File: src/rtl/mem_arbiter.sv
`default_nettype none
// ============================================================================
// Module   : mem_arbiter
// Purpose  : Two-requester round-robin arbiter and sequencer in front of a
//            shared data memory. One transaction is outstanding at a time.
//            The accepted request is turned into a single-cycle memory
//            strobe. Read data returns after a fixed latency. Each
//            transaction ends with a one-cycle response pulse to the
//            requester that owns it.
// Revision : 1.0 - initial release
// ----------------------------------------------------------------------------
// Parameters
//   WIDTH          address / data width
//   LAT            memory read latency, mem_ren cycle to rdata-valid cycle
//                  (legal range 1..7)
// Ports
//   clk            clock, all state changes on the rising edge
//   rst            synchronous active-low reset
//   reqN_valid_i   requester N has a request (N = 0 fetch, 1 load/store)
//   reqN_ready_o   requester N is accepted this cycle (combinational)
//   reqN_wen_i     1 = write, 0 = read
//   reqN_addr_i    byte address, passed through unchanged
//   reqN_wdata_i   write data
//   respN_valid_o  one-cycle completion pulse to the owning requester
//   resp_rdata_o   read data shared by both requesters
//   mem_ren_o      memory read strobe (one cycle)
//   mem_wen_o      memory write strobe (one cycle)
//   mem_addr_o     memory address, qualified by the strobes
//   mem_wdata_o    memory write data, qualified by mem_wen_o
//   mem_rdata_i    memory read data, valid LAT cycles after mem_ren_o
// ============================================================================
module mem_arbiter #(
    parameter int WIDTH = 32,
    parameter int LAT   = 1
) (
    input  logic             clk,
    input  logic             rst,

    input  logic             req0_valid_i,
    output logic             req0_ready_o,
    input  logic             req0_wen_i,
    input  logic [WIDTH-1:0] req0_addr_i,
    input  logic [WIDTH-1:0] req0_wdata_i,

    input  logic             req1_valid_i,
    output logic             req1_ready_o,
    input  logic             req1_wen_i,
    input  logic [WIDTH-1:0] req1_addr_i,
    input  logic [WIDTH-1:0] req1_wdata_i,

    output logic             resp0_valid_o,
    output logic             resp1_valid_o,
    output logic [WIDTH-1:0] resp_rdata_o,

    output logic             mem_ren_o,
    output logic             mem_wen_o,
    output logic [WIDTH-1:0] mem_addr_o,
    output logic [WIDTH-1:0] mem_wdata_o,
    input  logic [WIDTH-1:0] mem_rdata_i
);

    // The WAIT counter starts at LAT-1. It reaches zero in the cycle
    // in which the memory presents its read data.
    localparam logic [2:0] c_lat_m1 = 3'(LAT - 1);

    typedef enum logic [1:0] {
        S_IDLE  = 2'd0,
        S_ISSUE = 2'd1,
        S_WAIT  = 2'd2,
        S_RESP  = 2'd3
    } state_t;

    state_t           state_q;
    logic             ptr_q;        // last-grant pointer
    logic             owner_q;      // requester owning the in-flight transaction
    logic             wen_q;        // in-flight transaction is a write
    logic [2:0]       cnt_q;        // read latency countdown
    logic             rdy_en_q;     // set one cycle after reset is released
    logic             resp0_q;
    logic             resp1_q;
    logic [WIDTH-1:0] rdata_q;
    logic             ren_q;
    logic             wstrb_q;
    logic [WIDTH-1:0] addr_q;
    logic [WIDTH-1:0] wdata_q;

    logic             w_idle;
    logic             w_grant;
    logic             w_hs;
    logic             w_sel_wen;
    logic [WIDTH-1:0] w_sel_addr;
    logic [WIDTH-1:0] w_sel_wdata;

    // ------------------------------------------------------------------
    // Arbitration and ready generation.
    // ready is also gated by rst. A cycle that is being reset can then
    // never look like a handshake to a requester.
    // ------------------------------------------------------------------
    always_comb begin
        w_idle = rst && rdy_en_q && (state_q == S_IDLE);

        // If both requesters are valid, the one not granted last time wins.
        if (req0_valid_i && req1_valid_i) begin
            w_grant = ~ptr_q;
        end else begin
            w_grant = req1_valid_i;
        end

        req0_ready_o = w_idle && req0_valid_i && !w_grant;
        req1_ready_o = w_idle && req1_valid_i &&  w_grant;
        w_hs         = req0_ready_o || req1_ready_o;

        w_sel_wen    = w_grant ? req1_wen_i   : req0_wen_i;
        w_sel_addr   = w_grant ? req1_addr_i  : req0_addr_i;
        w_sel_wdata  = w_grant ? req1_wdata_i : req0_wdata_i;
    end

    // ------------------------------------------------------------------
    // Sequencer. The strobes and the response pulse default low each
    // cycle, so each is a single-cycle pulse. The memory address and data
    // registers are loaded at handshake time. The strobe is therefore
    // already registered in the ISSUE cycle.
    // ------------------------------------------------------------------
    always_ff @(posedge clk) begin
        if (!rst) begin
            state_q  <= S_IDLE;
            ptr_q    <= 1'b1;
            owner_q  <= 1'b0;
            wen_q    <= 1'b0;
            cnt_q    <= 3'd0;
            rdy_en_q <= 1'b0;
            resp0_q  <= 1'b0;
            resp1_q  <= 1'b0;
            rdata_q  <= '0;
            ren_q    <= 1'b0;
            wstrb_q  <= 1'b0;
            addr_q   <= '0;
            wdata_q  <= '0;
        end else begin
            rdy_en_q <= 1'b1;
            resp0_q  <= 1'b0;
            resp1_q  <= 1'b0;
            ren_q    <= 1'b0;
            wstrb_q  <= 1'b0;

            case (state_q)
                S_IDLE: begin
                    if (w_hs) begin
                        owner_q <= w_grant;
                        ptr_q   <= w_grant;
                        wen_q   <= w_sel_wen;
                        addr_q  <= w_sel_addr;
                        wdata_q <= w_sel_wdata;
                        ren_q   <= !w_sel_wen;
                        wstrb_q <= w_sel_wen;
                        state_q <= S_ISSUE;
                    end
                end

                S_ISSUE: begin
                    if (wen_q) begin
                        // A write completes as soon as its strobe is issued.
                        resp0_q <= !owner_q;
                        resp1_q <=  owner_q;
                        state_q <= S_RESP;
                    end else begin
                        cnt_q   <= c_lat_m1;
                        state_q <= S_WAIT;
                    end
                end

                S_WAIT: begin
                    if (cnt_q == 3'd0) begin
                        rdata_q <= mem_rdata_i;
                        resp0_q <= !owner_q;
                        resp1_q <=  owner_q;
                        state_q <= S_RESP;
                    end else begin
                        cnt_q <= cnt_q - 3'd1;
                    end
                end

                S_RESP: begin
                    state_q <= S_IDLE;
                end

                default: begin
                    state_q <= S_IDLE;
                end
            endcase
        end
    end

    assign resp0_valid_o = resp0_q;
    assign resp1_valid_o = resp1_q;
    assign resp_rdata_o  = rdata_q;
    assign mem_ren_o     = ren_q;
    assign mem_wen_o     = wstrb_q;
    assign mem_addr_o    = addr_q;
    assign mem_wdata_o   = wdata_q;

endmodule
`default_nettype wire
File: config.mk
export PLATFORM = ihp-sg13g2
export DESIGN_NAME = mem_arbiter
export DESIGN_NICKNAME = d
export VERILOG_FILES = /design/src/rtl/mem_arbiter.sv
export SDC_FILE = /design/constraint.sdc
export NUM_CORES = 1
export LEC_CHECK = 0
export BUFFER_PORTS_ARGS = -buffer_cell sg13g2_buf_1
export CELL_PAD_IN_SITES_DETAIL_PLACEMENT = 0
export CELL_PAD_IN_SITES_GLOBAL_PLACEMENT = 1
export CORE_UTILIZATION = 37
export DETAILED_ROUTE_END_ITERATION = 8
export PLACE_DENSITY = 0.84
export SKIP_LAST_GASP = 1
export SYNTH_ARGS = -nofsm -noshare
export SYNTH_HDL_FRONTEND = slang
export SYNTH_SLANG_ARGS = --single-unit
File: constraint.sdc
create_clock -name clk -period 1.15 [get_ports clk]
set_input_delay 0.23 -clock clk [delete_from_list [all_inputs] [get_ports clk]]
set_output_delay 0.23 -clock clk [all_outputs]
set_load 0.1 [all_outputs]
# After elaboration in Yosys (flattened, before gate mapping)
# Index checks and enable logic that the tools add are counted.
[totals] register_bits=109 inputBits=166 output_inout_bits=102 word_cells=59
[op_classes] n_addsub=1 n_eq_ne=7 muxes=18 bitwise=1 reduce_logical=19
[ops] cell="$mux W32" count=2
[ops] cell="$mux W1" count=8
[ops] cell="$ne A2 B2 Y1 const B" count=4
[ops] cell="$pmux W2 S4" count=1
[ops] cell="$logic_and A1 B1 Y1" count=7
[ops] cell="$mux W3" count=2
[ops] cell="$pmux W3 S2" count=1
[ops] cell="$reduce_and A2 Y1" count=3
[ops] cell="$reduce_and A3 Y1" count=2
[ops] cell="$eq A2 B2 Y1 const B" count=2
[ops] cell="$mux W2" count=2
[ops] cell="$pmux W1 S2" count=2
[ops] cell="$logic_not A1 Y1" count=3
[ops] cell="$logic_not A3 Y1" count=1
[ops] cell="$sub A3 B1 Y3 const B" count=1
[ops] cell="$eq A2 B1 Y1 const B" count=1
[ops] cell="$logic_not A2 Y1" count=1
[ops] cell="$reduce_bool A2 Y1" count=1
[ops] cell="$logic_or A1 B1 Y1" count=1
[ops] cell="$not A1 Y1" count=1

# Longest topological paths before layout
# Gate-level depths: netlist of run 1.
[depth] word_depth=7 depth_mapped=8 depth_no_buf=4

# Worst setup path before layout of run 1
# Ideal clock, no wire load.
[synth_path] path_type="input-to-output" from="input port rst" to="output port req0_ready_o" arrival_ns=1.209 required_ns=0.920 slack_ns=-0.289 stages=4 path_buffers=1 path_cell_list="buf_1 nand2_1 or3_1 nor2_1"
[synth_via] elab_chain_len=4
[synth_lines] item="start, declared" line_no="37" text="input logic rst,"
[synth_lines] item="$logic_and A1 B1 Y1 (2 in series)" line_no="100" text="w_idle = rst && rdy_en_q && (state_q == S_IDLE);"
[synth_lines] item="$logic_and A1 B1 Y1 (2 in series)" line_no="109" text="req0_ready_o = w_idle && req0_valid_i && !w_grant;"
[synth_lines] item="end, declared" line_no="40" text="output logic req0_ready_o,"
# No other way between the ends.

# Final worst setup path of run 1
[layout_path] from="register rdy_en_q" to="output port req0_ready_o"
[layout_via] elab_chain_len=4
[layout_lines] item="start, declared" line_no="78" text="logic rdy_en_q;"
[layout_lines] item="start signal, assigned" line_no="131" text="rdy_en_q <= 1'b0;"
[layout_lines] item="start signal, assigned" line_no="140" text="rdy_en_q <= 1'b1;"
[layout_lines] item="$logic_and A1 B1 Y1 (2 in series)" line_no="100"
[layout_lines] item="$logic_and A1 B1 Y1 (2 in series)" line_no="109"
# No other way between the ends.

==> results.txt, run 1 <==
Worst vdd ir - 11100 uV
Total gr overflow - 0
Grt Metal2 use - 19.7%
Root buffer cell - buf_8
Clk sinks - 109
Register area share after synthesis - 54.7%
Final period utilization - 108%
HP Start - req0_addr_i[30]
Most utilized layer in the global route result - Metal2
Skew final - 2.62 ps
Area Overhead vs Synth - 47.5%
CP max stage cell - dfrbpq_1
Pre-CTS setup slack - -80.7 ps
First-pass GRT wire length - 38200 um
FMAX - 0.805 GHz
Vias - 5078
Power per cell area - 740 nW/um^2
DP HPWL - 21200 um
Commonest cells post-synth - o21ai_1 (133), dfrbpq_1 (109), a21oi_1 (72)
CP Max Fanout - 3
Crit Path Class - reg2out
Post-synth top area share - 54.7%
Antenna violations before repair - 0
Clock-pin slew of the registers on the worst-case setup and hold paths - 30 ps
Ant diodes - 0
Final Max Slew Viols - 0
Setup ws final - -92.9 ps
CP bufs+invs - 2
Crit path launch - rdy_en_q$_DFF_P_
Max-fanout violation count - 1
Starting density of the core - 38.0%
Failing checks - max-fanout violations, negative setup slack
Grt Metal3 use - 15.3%
CTS max path bufs - 2
Drt pass-1 iters - 4
Cell taking the most area after synthesis - dfrbpq_1
Unrepaired setup endpoints after global routing - yes
CP Launch Type - flip-flop
Slew @ Worst Pin - 233 ps
Cell family with most CP delay - simple AND/OR/NAND/NOR gates
Post-layout util - 56.1%
Yosys warning total - 1
Vias in the first global route - 5564
Final WL - 25800 um
Slew HR - 90.7%
Metal4 Use GR - 0.0909%
GRT Overall Usage - 8.68%
Ys flop type - dfrbpq_1
Dominant cells by area after synthesis - dfrbpq_1 (55%), o21ai_1 (12%), nand3b_1 (8.3%)
Worst r2r src - state_q[1]$_SDFFE_PN0P_
Number of port buffers - 267
Period minus WS final - 1240 ps
H-tree Lvls - 4
Hold slack - 163 ps
Vias per Instance - 5.13
P_leak - 0.798 uW
Syn Inst Count - 541
CTS Buf Count - 17
Final hold violations - 0
Status - finished with violations
Syn_area_per_cell - 18.1 um^2
DRT iter0 DRCs - 216
Die footprint - 39000 um^2
RD Place Congestion - 0.609
CP Data Arrival Time - 1010 ps
Slowest stage delay, CP - 180 ps
CP endpoint kind - output pin
Share of layout cells above drive strength 1 - 18.6%
# DRC - 0
Cell Chain, Critical Path - nand2_2, buf_8, or3_1, nor2_2, buf_8
Die Y - 197 um
Worst path required time - 920 ps
Number of synthesized register bits - 109
Cell Area, Synth - 9770 um^2
Final Setup Violations - 25
Hold Crit Class - in2reg
DRT antenna net count - 0
Final #Nets - 1154
# IOs - 268
Largest net degree at the start of global routing - 17
Skew-Pair Late Insertion Delay - 300 ps
Top-count cell post-synth - o21ai_1
Rows - 42
Max Cap Viol - 0
CP dominant cell by count - buf_8
Placeable Area - 25700 um^2
Tapcell Cnt - 0
Yosys cell types - 22
Die width - 197 um
Drt wl/cell - 26.1 um
CTS tree - built
==> registers in the layout, indices dropped and copies added (netlist names) <==
signal         count
cnt_q              3
mem_addr_o        32
mem_ren_o          1
mem_wdata_o       32
mem_wen_o          1
owner_q            1
ptr_q              1
rdy_en_q           1
resp0_valid_o      1
resp1_valid_o      1
resp_rdata_o      32
state_q            2
wen_q              1
==> placed cells by master (no fill, tap or decap) <==
master    netlist  layout
nand3b_1       64      64
nor2b_1         3       3
nand2_1         7       4
and2_1         35      34
a21oi_1        72      72
inv_1           5       8
a22oi_1         2       2
buf_2           8     118
buf_1          37     218
nor2_2          1       2
or3_1           1       1
tiehi           1     109
buf_8           4      24
dfrbpq_2        0       2
nor2_1          8       7
dfrbpq_1      109     107
or2_1           2       1
and2_2          0       1
mux2_1         32      32
or2_2           0       1
buf_4           5      10
nor3_2          1       2
nand2b_1        4       4
o21ai_1       133     133
nand2_2         0       3
buf_16          0      21
nor3_1          7       6
==> layout make-up <==
type / instances / area (um^2)
repair buffers: 374 / 3570
fillers: 1436 / 11300
tie cells: 109 / 791
inverters: 5 / 27.2
clock inverters: 3 / 16.3
flip-flops and latches: 109 / 5340
multi-input cells: 372 / 3910
clock buffers: 17 / 749
==> tightest hold or removal path: stages <==
cell,delay (ps)
buf_1,50
o21ai_1,90
a21oi_1,50
==> where the power goes <==
group          switching [uW]  internal, uW
clock                    1060          2090
sequential               79.8          5440
combinational            1340           656
total                    2480          8190
==> stage by stage <==
stage | setup TNS, ps | total power, uW | area, um^2 | instances
after floorplan | -13.8 | 6880 | 10600 | 649
after global placement | 0 | 7430 | 13100 | 949
after detailed placement | -614 | 7440 | 13100 | 951
after CTS | -349 | 10600 | 14000 | 977
after global routing | -4670 | 11000 | 14400 | 989
final | -334 | 10700 | 14400 | 989
==> final timing paths <==
kind	end	slack (ps)	cells after the start
worst min-delay path	mem_addr_o[30]$_SDFFE_PN0P_	160	3
worst min register to register	resp0_valid_o$_SDFF_PN0_	290	1
worst max register to register	mem_addr_o[31]$_SDFFE_PN0P_	-20	9
worst max-delay path	req0_ready_o	-90	5
==> kinds of logic (layout without fill, tap and decap cells) <==
| kind of cell | Yosys count | in the layout | share of synthesized area, % |
|---|---|---|---|
| and+or+nand+nor | 133 | 133 | 14.6 |
| DFF | 109 | 109 | 54.7 |
| other | 1 | 109 | 0.0743 |
| AOI/OAI and AO/OA | 207 | 207 | 19.3 |
| muxes | 32 | 32 | 5.94 |
| buffers and inverters | 59 | 399 | 5.48 |
==> layer usage <==
layer,wire length [um],part of all wire [%],vias up
Metal1,-,-,2793
Metal2,12900,50,2252
Metal3,12700,49,33
Metal4,171,0.66,0
Metal5,0,0,-
==> what timing repair did <==
action / CTS / global route
hold buffers: 0 / 0
pin swaps: 5 / 6
gates resized for setup: 7 / 36
setup buffers: 6 / 12
endpoints found under the setup margin: 10 / 80
cloned: 0 / 0
No activity file was read; power rests on OpenSTA's default activity.
==> inputs of run 2 (changes only) <==
--- a/config.mk
+++ b/config.mk
@@ -6,7 +6,7 @@
 export NUM_CORES = 1
 export LEC_CHECK = 0
 export BUFFER_PORTS_ARGS = -buffer_cell sg13g2_buf_1
-export CELL_PAD_IN_SITES_DETAIL_PLACEMENT = 0
+export CELL_PAD_IN_SITES_DETAIL_PLACEMENT = 1
 export CELL_PAD_IN_SITES_GLOBAL_PLACEMENT = 1
 export CORE_UTILIZATION = 37
 export DETAILED_ROUTE_END_ITERATION = 8
==> run 2 against run 1 <==
Effect of this change: the flow still finishes with violations (max-fanout violations, negative setup slack); routed wire length rose by 8.7%; clock skew rose by 1.6 ps; sequential share of layout area is 0.36 points higher; first-iteration DRC count fell by 9.3%; clock power about the same; via count up 0.85%; worst hold slack got worse by 2.8 ps; largest power group unchanged.
==> results.txt, run 2 (same netlist as run 1, synthesis figures left out) <==
Slowest stage delay, CP - 190 ps
Max-fanout violation count - 1
CP Launch Type - flip-flop
# DRC - 0
Cell Chain, Critical Path - or2_2, or3_1, nor2_2, buf_8
Worst vdd ir - 4940 uV
Most frequent cells in the layout - buf_1 (216), o21ai_1 (133), buf_2 (116)
Number of port buffers - 267
# IOs - 268
P_leak - 0.713 uW
Setup ws final - -86.5 ps
CP bufs+invs - 1
GRT Overall Usage - 9.49%
Area Overhead vs Synth - 46.0%
Ant diodes - 0
Power per cell area - 748 nW/um^2
FF-to-FF path depth - 8
Die Y - 197 um
Final Setup Violations - 2
H-tree Lvls - 4
Die footprint - 39000 um^2
Drt pass-1 iters - 6
Vias in the first global route - 5713
CTS tree - built
HP Start - req0_addr_i[30]
Hold Crit Class - in2reg
CP endpoint kind - output pin
DRT iter0 DRCs - 196
Worst r2r src - state_q[0]$_SDFFE_PN0P_
Final WL - 28000 um
Antenna violations before repair - 0
Starting density of the core - 38.0%
CTS Buf Count - 17
Unrepaired setup endpoints after global routing - yes
Slew HR - 90.6%
Period minus WS final - 1240 ps
DP HPWL - 23000 um
CP max stage cell - dfrbpq_2
Worst path required time - 920 ps
Failing checks - max-fanout violations, negative setup slack
Crit Path Class - reg2out
Endpoint of the worst hold path - mem_addr_o[30]$_SDFFE_PN0P_
Rows - 42
Tapcell Cnt - 0
Root buffer cell - buf_8
Die width - 197 um
RD Place Congestion - 0.609
Flop-to-flop setup slack - 20 ps
Final period utilization - 108%
FILL cells - 1781
Post-layout util - 55.6%
DRT antenna net count - 0
CTS max path bufs - 2
CP Data Arrival Time - 1010 ps
CP Max Fanout - 3
Drt wl/cell - 28.5 um
Skew final - 4.20 ps
Share of layout cells above drive strength 1 - 18.1%
Cell family with most CP delay - simple AND/OR/NAND/NOR gates
First-pass GRT wire length - 41700 um
Reg-to-Reg End - mem_addr_o[25]$_SDFFE_PN0P_
Final #Nets - 1148
Clock-pin slew of the registers on the worst-case setup and hold paths - 30 ps
Placeable Area - 25700 um^2
Slew @ Worst Pin - 235 ps
Total gr overflow - 0
FMAX - 0.809 GHz
Leading cell type in the layout, fill and taps excluded - buf_1
Final Max Slew Viols - 0
Max Cap Viol - 0
Hold slack - 160 ps
Largest net degree at the start of global routing - 17
Vias - 5121
WHS Path Cells - 3
Clk sinks - 109
Status - finished with violations
Final hold violations - 0
Vias per Instance - 5.21
Skew-Pair Late Insertion Delay - 300 ps
==> run 2: cell types whose count changed in the layout (fill, tap and decap cells not counted), sizes merged <==
cell  before  now
buf      391  385
==> run 2: area by class of cell <==
| type | instances | area, um^2 | area share (%) |
|---|---|---|---|
| clock buffer | 17 | 749 | 5.25 |
| clock inverter | 3 | 16.3 | 0.114 |
| tie | 109 | 791 | 5.54 |
| timing repair buffer | 368 | 3430 | 24.1 |
| inverter | 5 | 27.2 | 0.191 |
| multi-input combinational | 372 | 3900 | 27.4 |
| sequential | 109 | 5340 | 37.5 |
==> run 2: how the worst max path moves through the flow <==
stage                                              end  slack [ps]                     from  depth (start not counted)
after floorplan                           req0_ready_o         -10                      rst                          4
after global placement                    req0_ready_o          40             req0_valid_i                          5
after detailed placement  mem_wdata_o[19]$_SDFFE_PN0P_        -120             req0_valid_i                          8
after CTS                                 req0_ready_o        -140  state_q[0]$_SDFFE_PN0P_                          4
after global routing                      req0_ready_o        -180  state_q[0]$_SDFFE_PN0P_                          4
final                                     req0_ready_o         -90  state_q[0]$_SDFFE_PN0P_                          4
==> run 2: worst register-to-register path: cells and delay by family, from the launching register on <==
kind	cells	stage delay, ps
compound gates	2	160
buf+inv	4	360
flops	1	190
simple gates	2	290
==> run 2: metrics by stage <==
stage | area, um^2 | setup WS, ps | power, uW | instances | setup TNS (ps)
6_report | 14300 | -86.5 | 10700 | 983 | -160
5_1_grt | 14300 | -177 | 11000 | 983 | -1260
4_1_cts | 14000 | -136 | 10700 | 975 | -458
3_5_place_dp | 13100 | -119 | 7460 | 951 | -937
3_3_place_gp | 13100 | 38.0 | 7430 | 949 | 0
2_1_floorplan | 10600 | -13.8 | 6880 | 649 | -13.8
==> run 2: metal layers <==
metal | GRT usage [%] | up-vias | wire, um
Metal3 | 15.5 | 47 | 12900
Metal4 | 0.125 | 0 | 391
Metal2 | 23.1 | 2290 | 14700
Metal1 | - | 2784 | -
Metal5 | 0 | - | 0
==> run 2: what timing repair did <==
item,in CTS,in global routing
hold buffers,0,0
pin swaps,5,7
resized for setup,6,27
setup endpoints to repair,12,76
setup buffers,5,8
==> run 2: where the power goes <==
| part | switching, uW | internal [uW] | total [uW] |
|---|---|---|---|
| Sequential | 83.2 | 5440 | 5520 |
| Clock | 1070 | 2090 | 3160 |
| Combinational | 1350 | 633 | 1990 |
| Total | 2510 | 8160 | 10700 |
==> inputs of run 3 (changes only) <==
--- a/config.mk
+++ b/config.mk
@@ -11,6 +11,7 @@
 export CORE_UTILIZATION = 37
 export DETAILED_ROUTE_END_ITERATION = 8
 export PLACE_DENSITY = 0.84
+export RECOVER_POWER = 100
 export SKIP_LAST_GASP = 1
 export SYNTH_ARGS = -nofsm -noshare
 export SYNTH_HDL_FRONTEND = slang
==> run 3 against run 2 <==
Effect of this change: the run still ends with max-fanout violations, negative setup slack unresolved; design area down 0.55%; clock power about the same; register-to-register slack worse by 40 ps; routed wire length about the same; power down 0.19%; clock skew about the same; sequential cell count unchanged; via count down 0.18%; critical path type unchanged; highest routed layer unchanged.
==> results.txt, run 3 (same netlist as run 1, synthesis figures left out) <==
Status - finished with violations
Failing checks - max-fanout violations, negative setup slack
Placement Cell Area - 13100 um^2
Final Setup Violations - 12
RD Place Congestion - 0.609
Placeable Area - 25700 um^2
Worst vdd ir - 4940 uV
Slew HR - 90.6%
P_int - 8140 uW
DRT antenna net count - 0
Die width - 197 um
Slew @ Worst Pin - 235 ps
Reg-to-Reg End - mem_wdata_o[18]$_SDFFE_PN0P_
CTS Buf Count - 17
Final period utilization - 107%
Total gr overflow - 0
Clk sinks - 109
Most frequent cells in the layout - buf_1 (221), o21ai_1 (133), buf_2 (117)
Switch Pwr - 2510 uW
CP Launch Type - flip-flop
Max Cap Viol - 0
Worst path required time - 920 ps
CP endpoint kind - output pin
Die footprint - 39000 um^2
Rows - 42
Post-layout util - 55.2%
HP Start - req0_addr_i[30]
DR WL Metal4 - 410 um
# DRC - 0
Endpoint of the worst hold path - mem_addr_o[30]$_SDFFE_PN0P_
Tapcell Cnt - 0
Worst r2r src - state_q[0]$_SDFFE_PN0P_
Clock share of power - 29.7%
CP Max Fanout - 3
Routed wl Metal3 - 12900 um
CTS max path bufs - 2
Period minus WS final - 1240 ps
Power per cell area - 751 nW/um^2
FMAX - 0.809 GHz
Sw frac - 23.5%
Vias in the first global route - 5713
Root buffer cell - buf_8
Skew-Pair Late Insertion Delay - 300 ps
Share of layout cells above drive strength 1 - 17.6%
Routed Metal2 length - 14700 um
Comb power frac - 18.4%
Largest net degree at the start of global routing - 17
Setup ws final - -86.1 ps
Vias - 5112
Vias per Instance - 5.20
Unrepaired setup endpoints after global routing - yes
First-pass GRT wire length - 41700 um
Final Max Slew Viols - 0
Number of port buffers - 267
Seq pwr share - 51.8%
CP Data Arrival Time - 1010 ps
Leading cell type in the layout, fill and taps excluded - buf_1
Ant diodes - 0
DRT iter0 DRCs - 209
Drt pass-1 iters - 4
FF-to-FF path depth - 8
Crit Path Class - reg2out
Max-fanout violation count - 1
Starting density of the core - 38.0%
Final WL - 28000 um
WHS Path Cells - 3
Hold slack - 160 ps
Hold-fix buffers, CTS - 0
P_leak - 0.716 uW
# IOs - 268
Drt wl/cell - 28.5 um
Skew final - 3.87 ps
Final #Nets - 1148
Final hold violations - 0
Antenna violations before repair - 0
Clock-pin slew of the registers on the worst-case setup and hold paths - 30 ps
GRT Overall Usage - 9.49%
Die Y - 197 um
Hold Crit Class - in2reg
Final instance area - 14200 um^2
H-tree Lvls - 4
DP HPWL - 23000 um
Flop-to-flop setup slack - -20 ps
CTS tree - built
Area Overhead vs Synth - 45.2%
[run 3: changes by cell type in the layout (fill, tap and decap cells not counted)]
cell,before,now
buf_4,11,9
buf_8,23,19
buf_1,216,221
buf_2,116,117
[run 3: power groups by stage]
stage,Combinational (uW),Clock (uW),Sequential [uW]
2_1_floorplan,572,0,6310
3_3_place_gp,1870,0,5560
3_5_place_dp,1890,0,5570
4_1_cts,1930,3240,5520
5_1_grt,2090,3360,5540
6_report,1960,3160,5520
[run 3: worst max path at each step]
stage,from,endpoint,slack (ps),depth (start not counted)
after global routing,state_q[0]$_SDFFE_PN0P_,req0_ready_o,-180,4
after CTS,state_q[0]$_SDFFE_PN0P_,req0_ready_o,-140,4
final,state_q[0]$_SDFFE_PN0P_,req0_ready_o,-90,4
after detailed placement,req0_valid_i,mem_wdata_o[19]$_SDFFE_PN0P_,-120,8
after global placement,req0_valid_i,req0_ready_o,40,5
after floorplan,rst,req0_ready_o,-10,4
[run 3: layer usage]
layer   part of all wire [%]  vias to the layer above  GRT usage [%]
Metal1                     -                     2781              -
Metal2                    52                     2284           23.1
Metal3                    46                       47           15.5
Metal4                   1.5                        0          0.125
Metal5                     0                        -              0
[run 3: worst max-delay path, cell delays in order (launching register included)]
cell and delay, ps:
dfrbpq_2 190, or2_2 140, or3_1 170, nor2_2 80, buf_8 120
[run 3: final cells by class]
| cell class | instances | area, um^2 |
|---|---|---|
| multi-input cells | 372 | 3900 |
| inverters | 5 | 27.2 |
| tie cells | 109 | 791 |
| repair buffers | 368 | 3360 |
| clock inverters | 3 | 16.3 |
| flip-flops and latches | 109 | 5340 |
| fillers | 1785 | 11500 |
| clock buffers | 17 | 749 |
[run 3: per-stage QoR]
stage               worst slack [ps]  total power [uW]  instances  setup TNS [ps]
floorplan                      -13.8              6880        649           -13.8
global placement                38.0              7430        949               0
detailed placement              -119              7460        951            -937
CTS                             -136             10700        975            -458
global route                    -177             11000        983           -5450
finish                         -86.1             10700        983            -234
[run 3: what timing repair did]
action	4_1_cts	5_1_grt
pin swaps	5	7
setup buffers	5	8
gates resized for setup	6	27
endpoints found under the setup margin	12	76
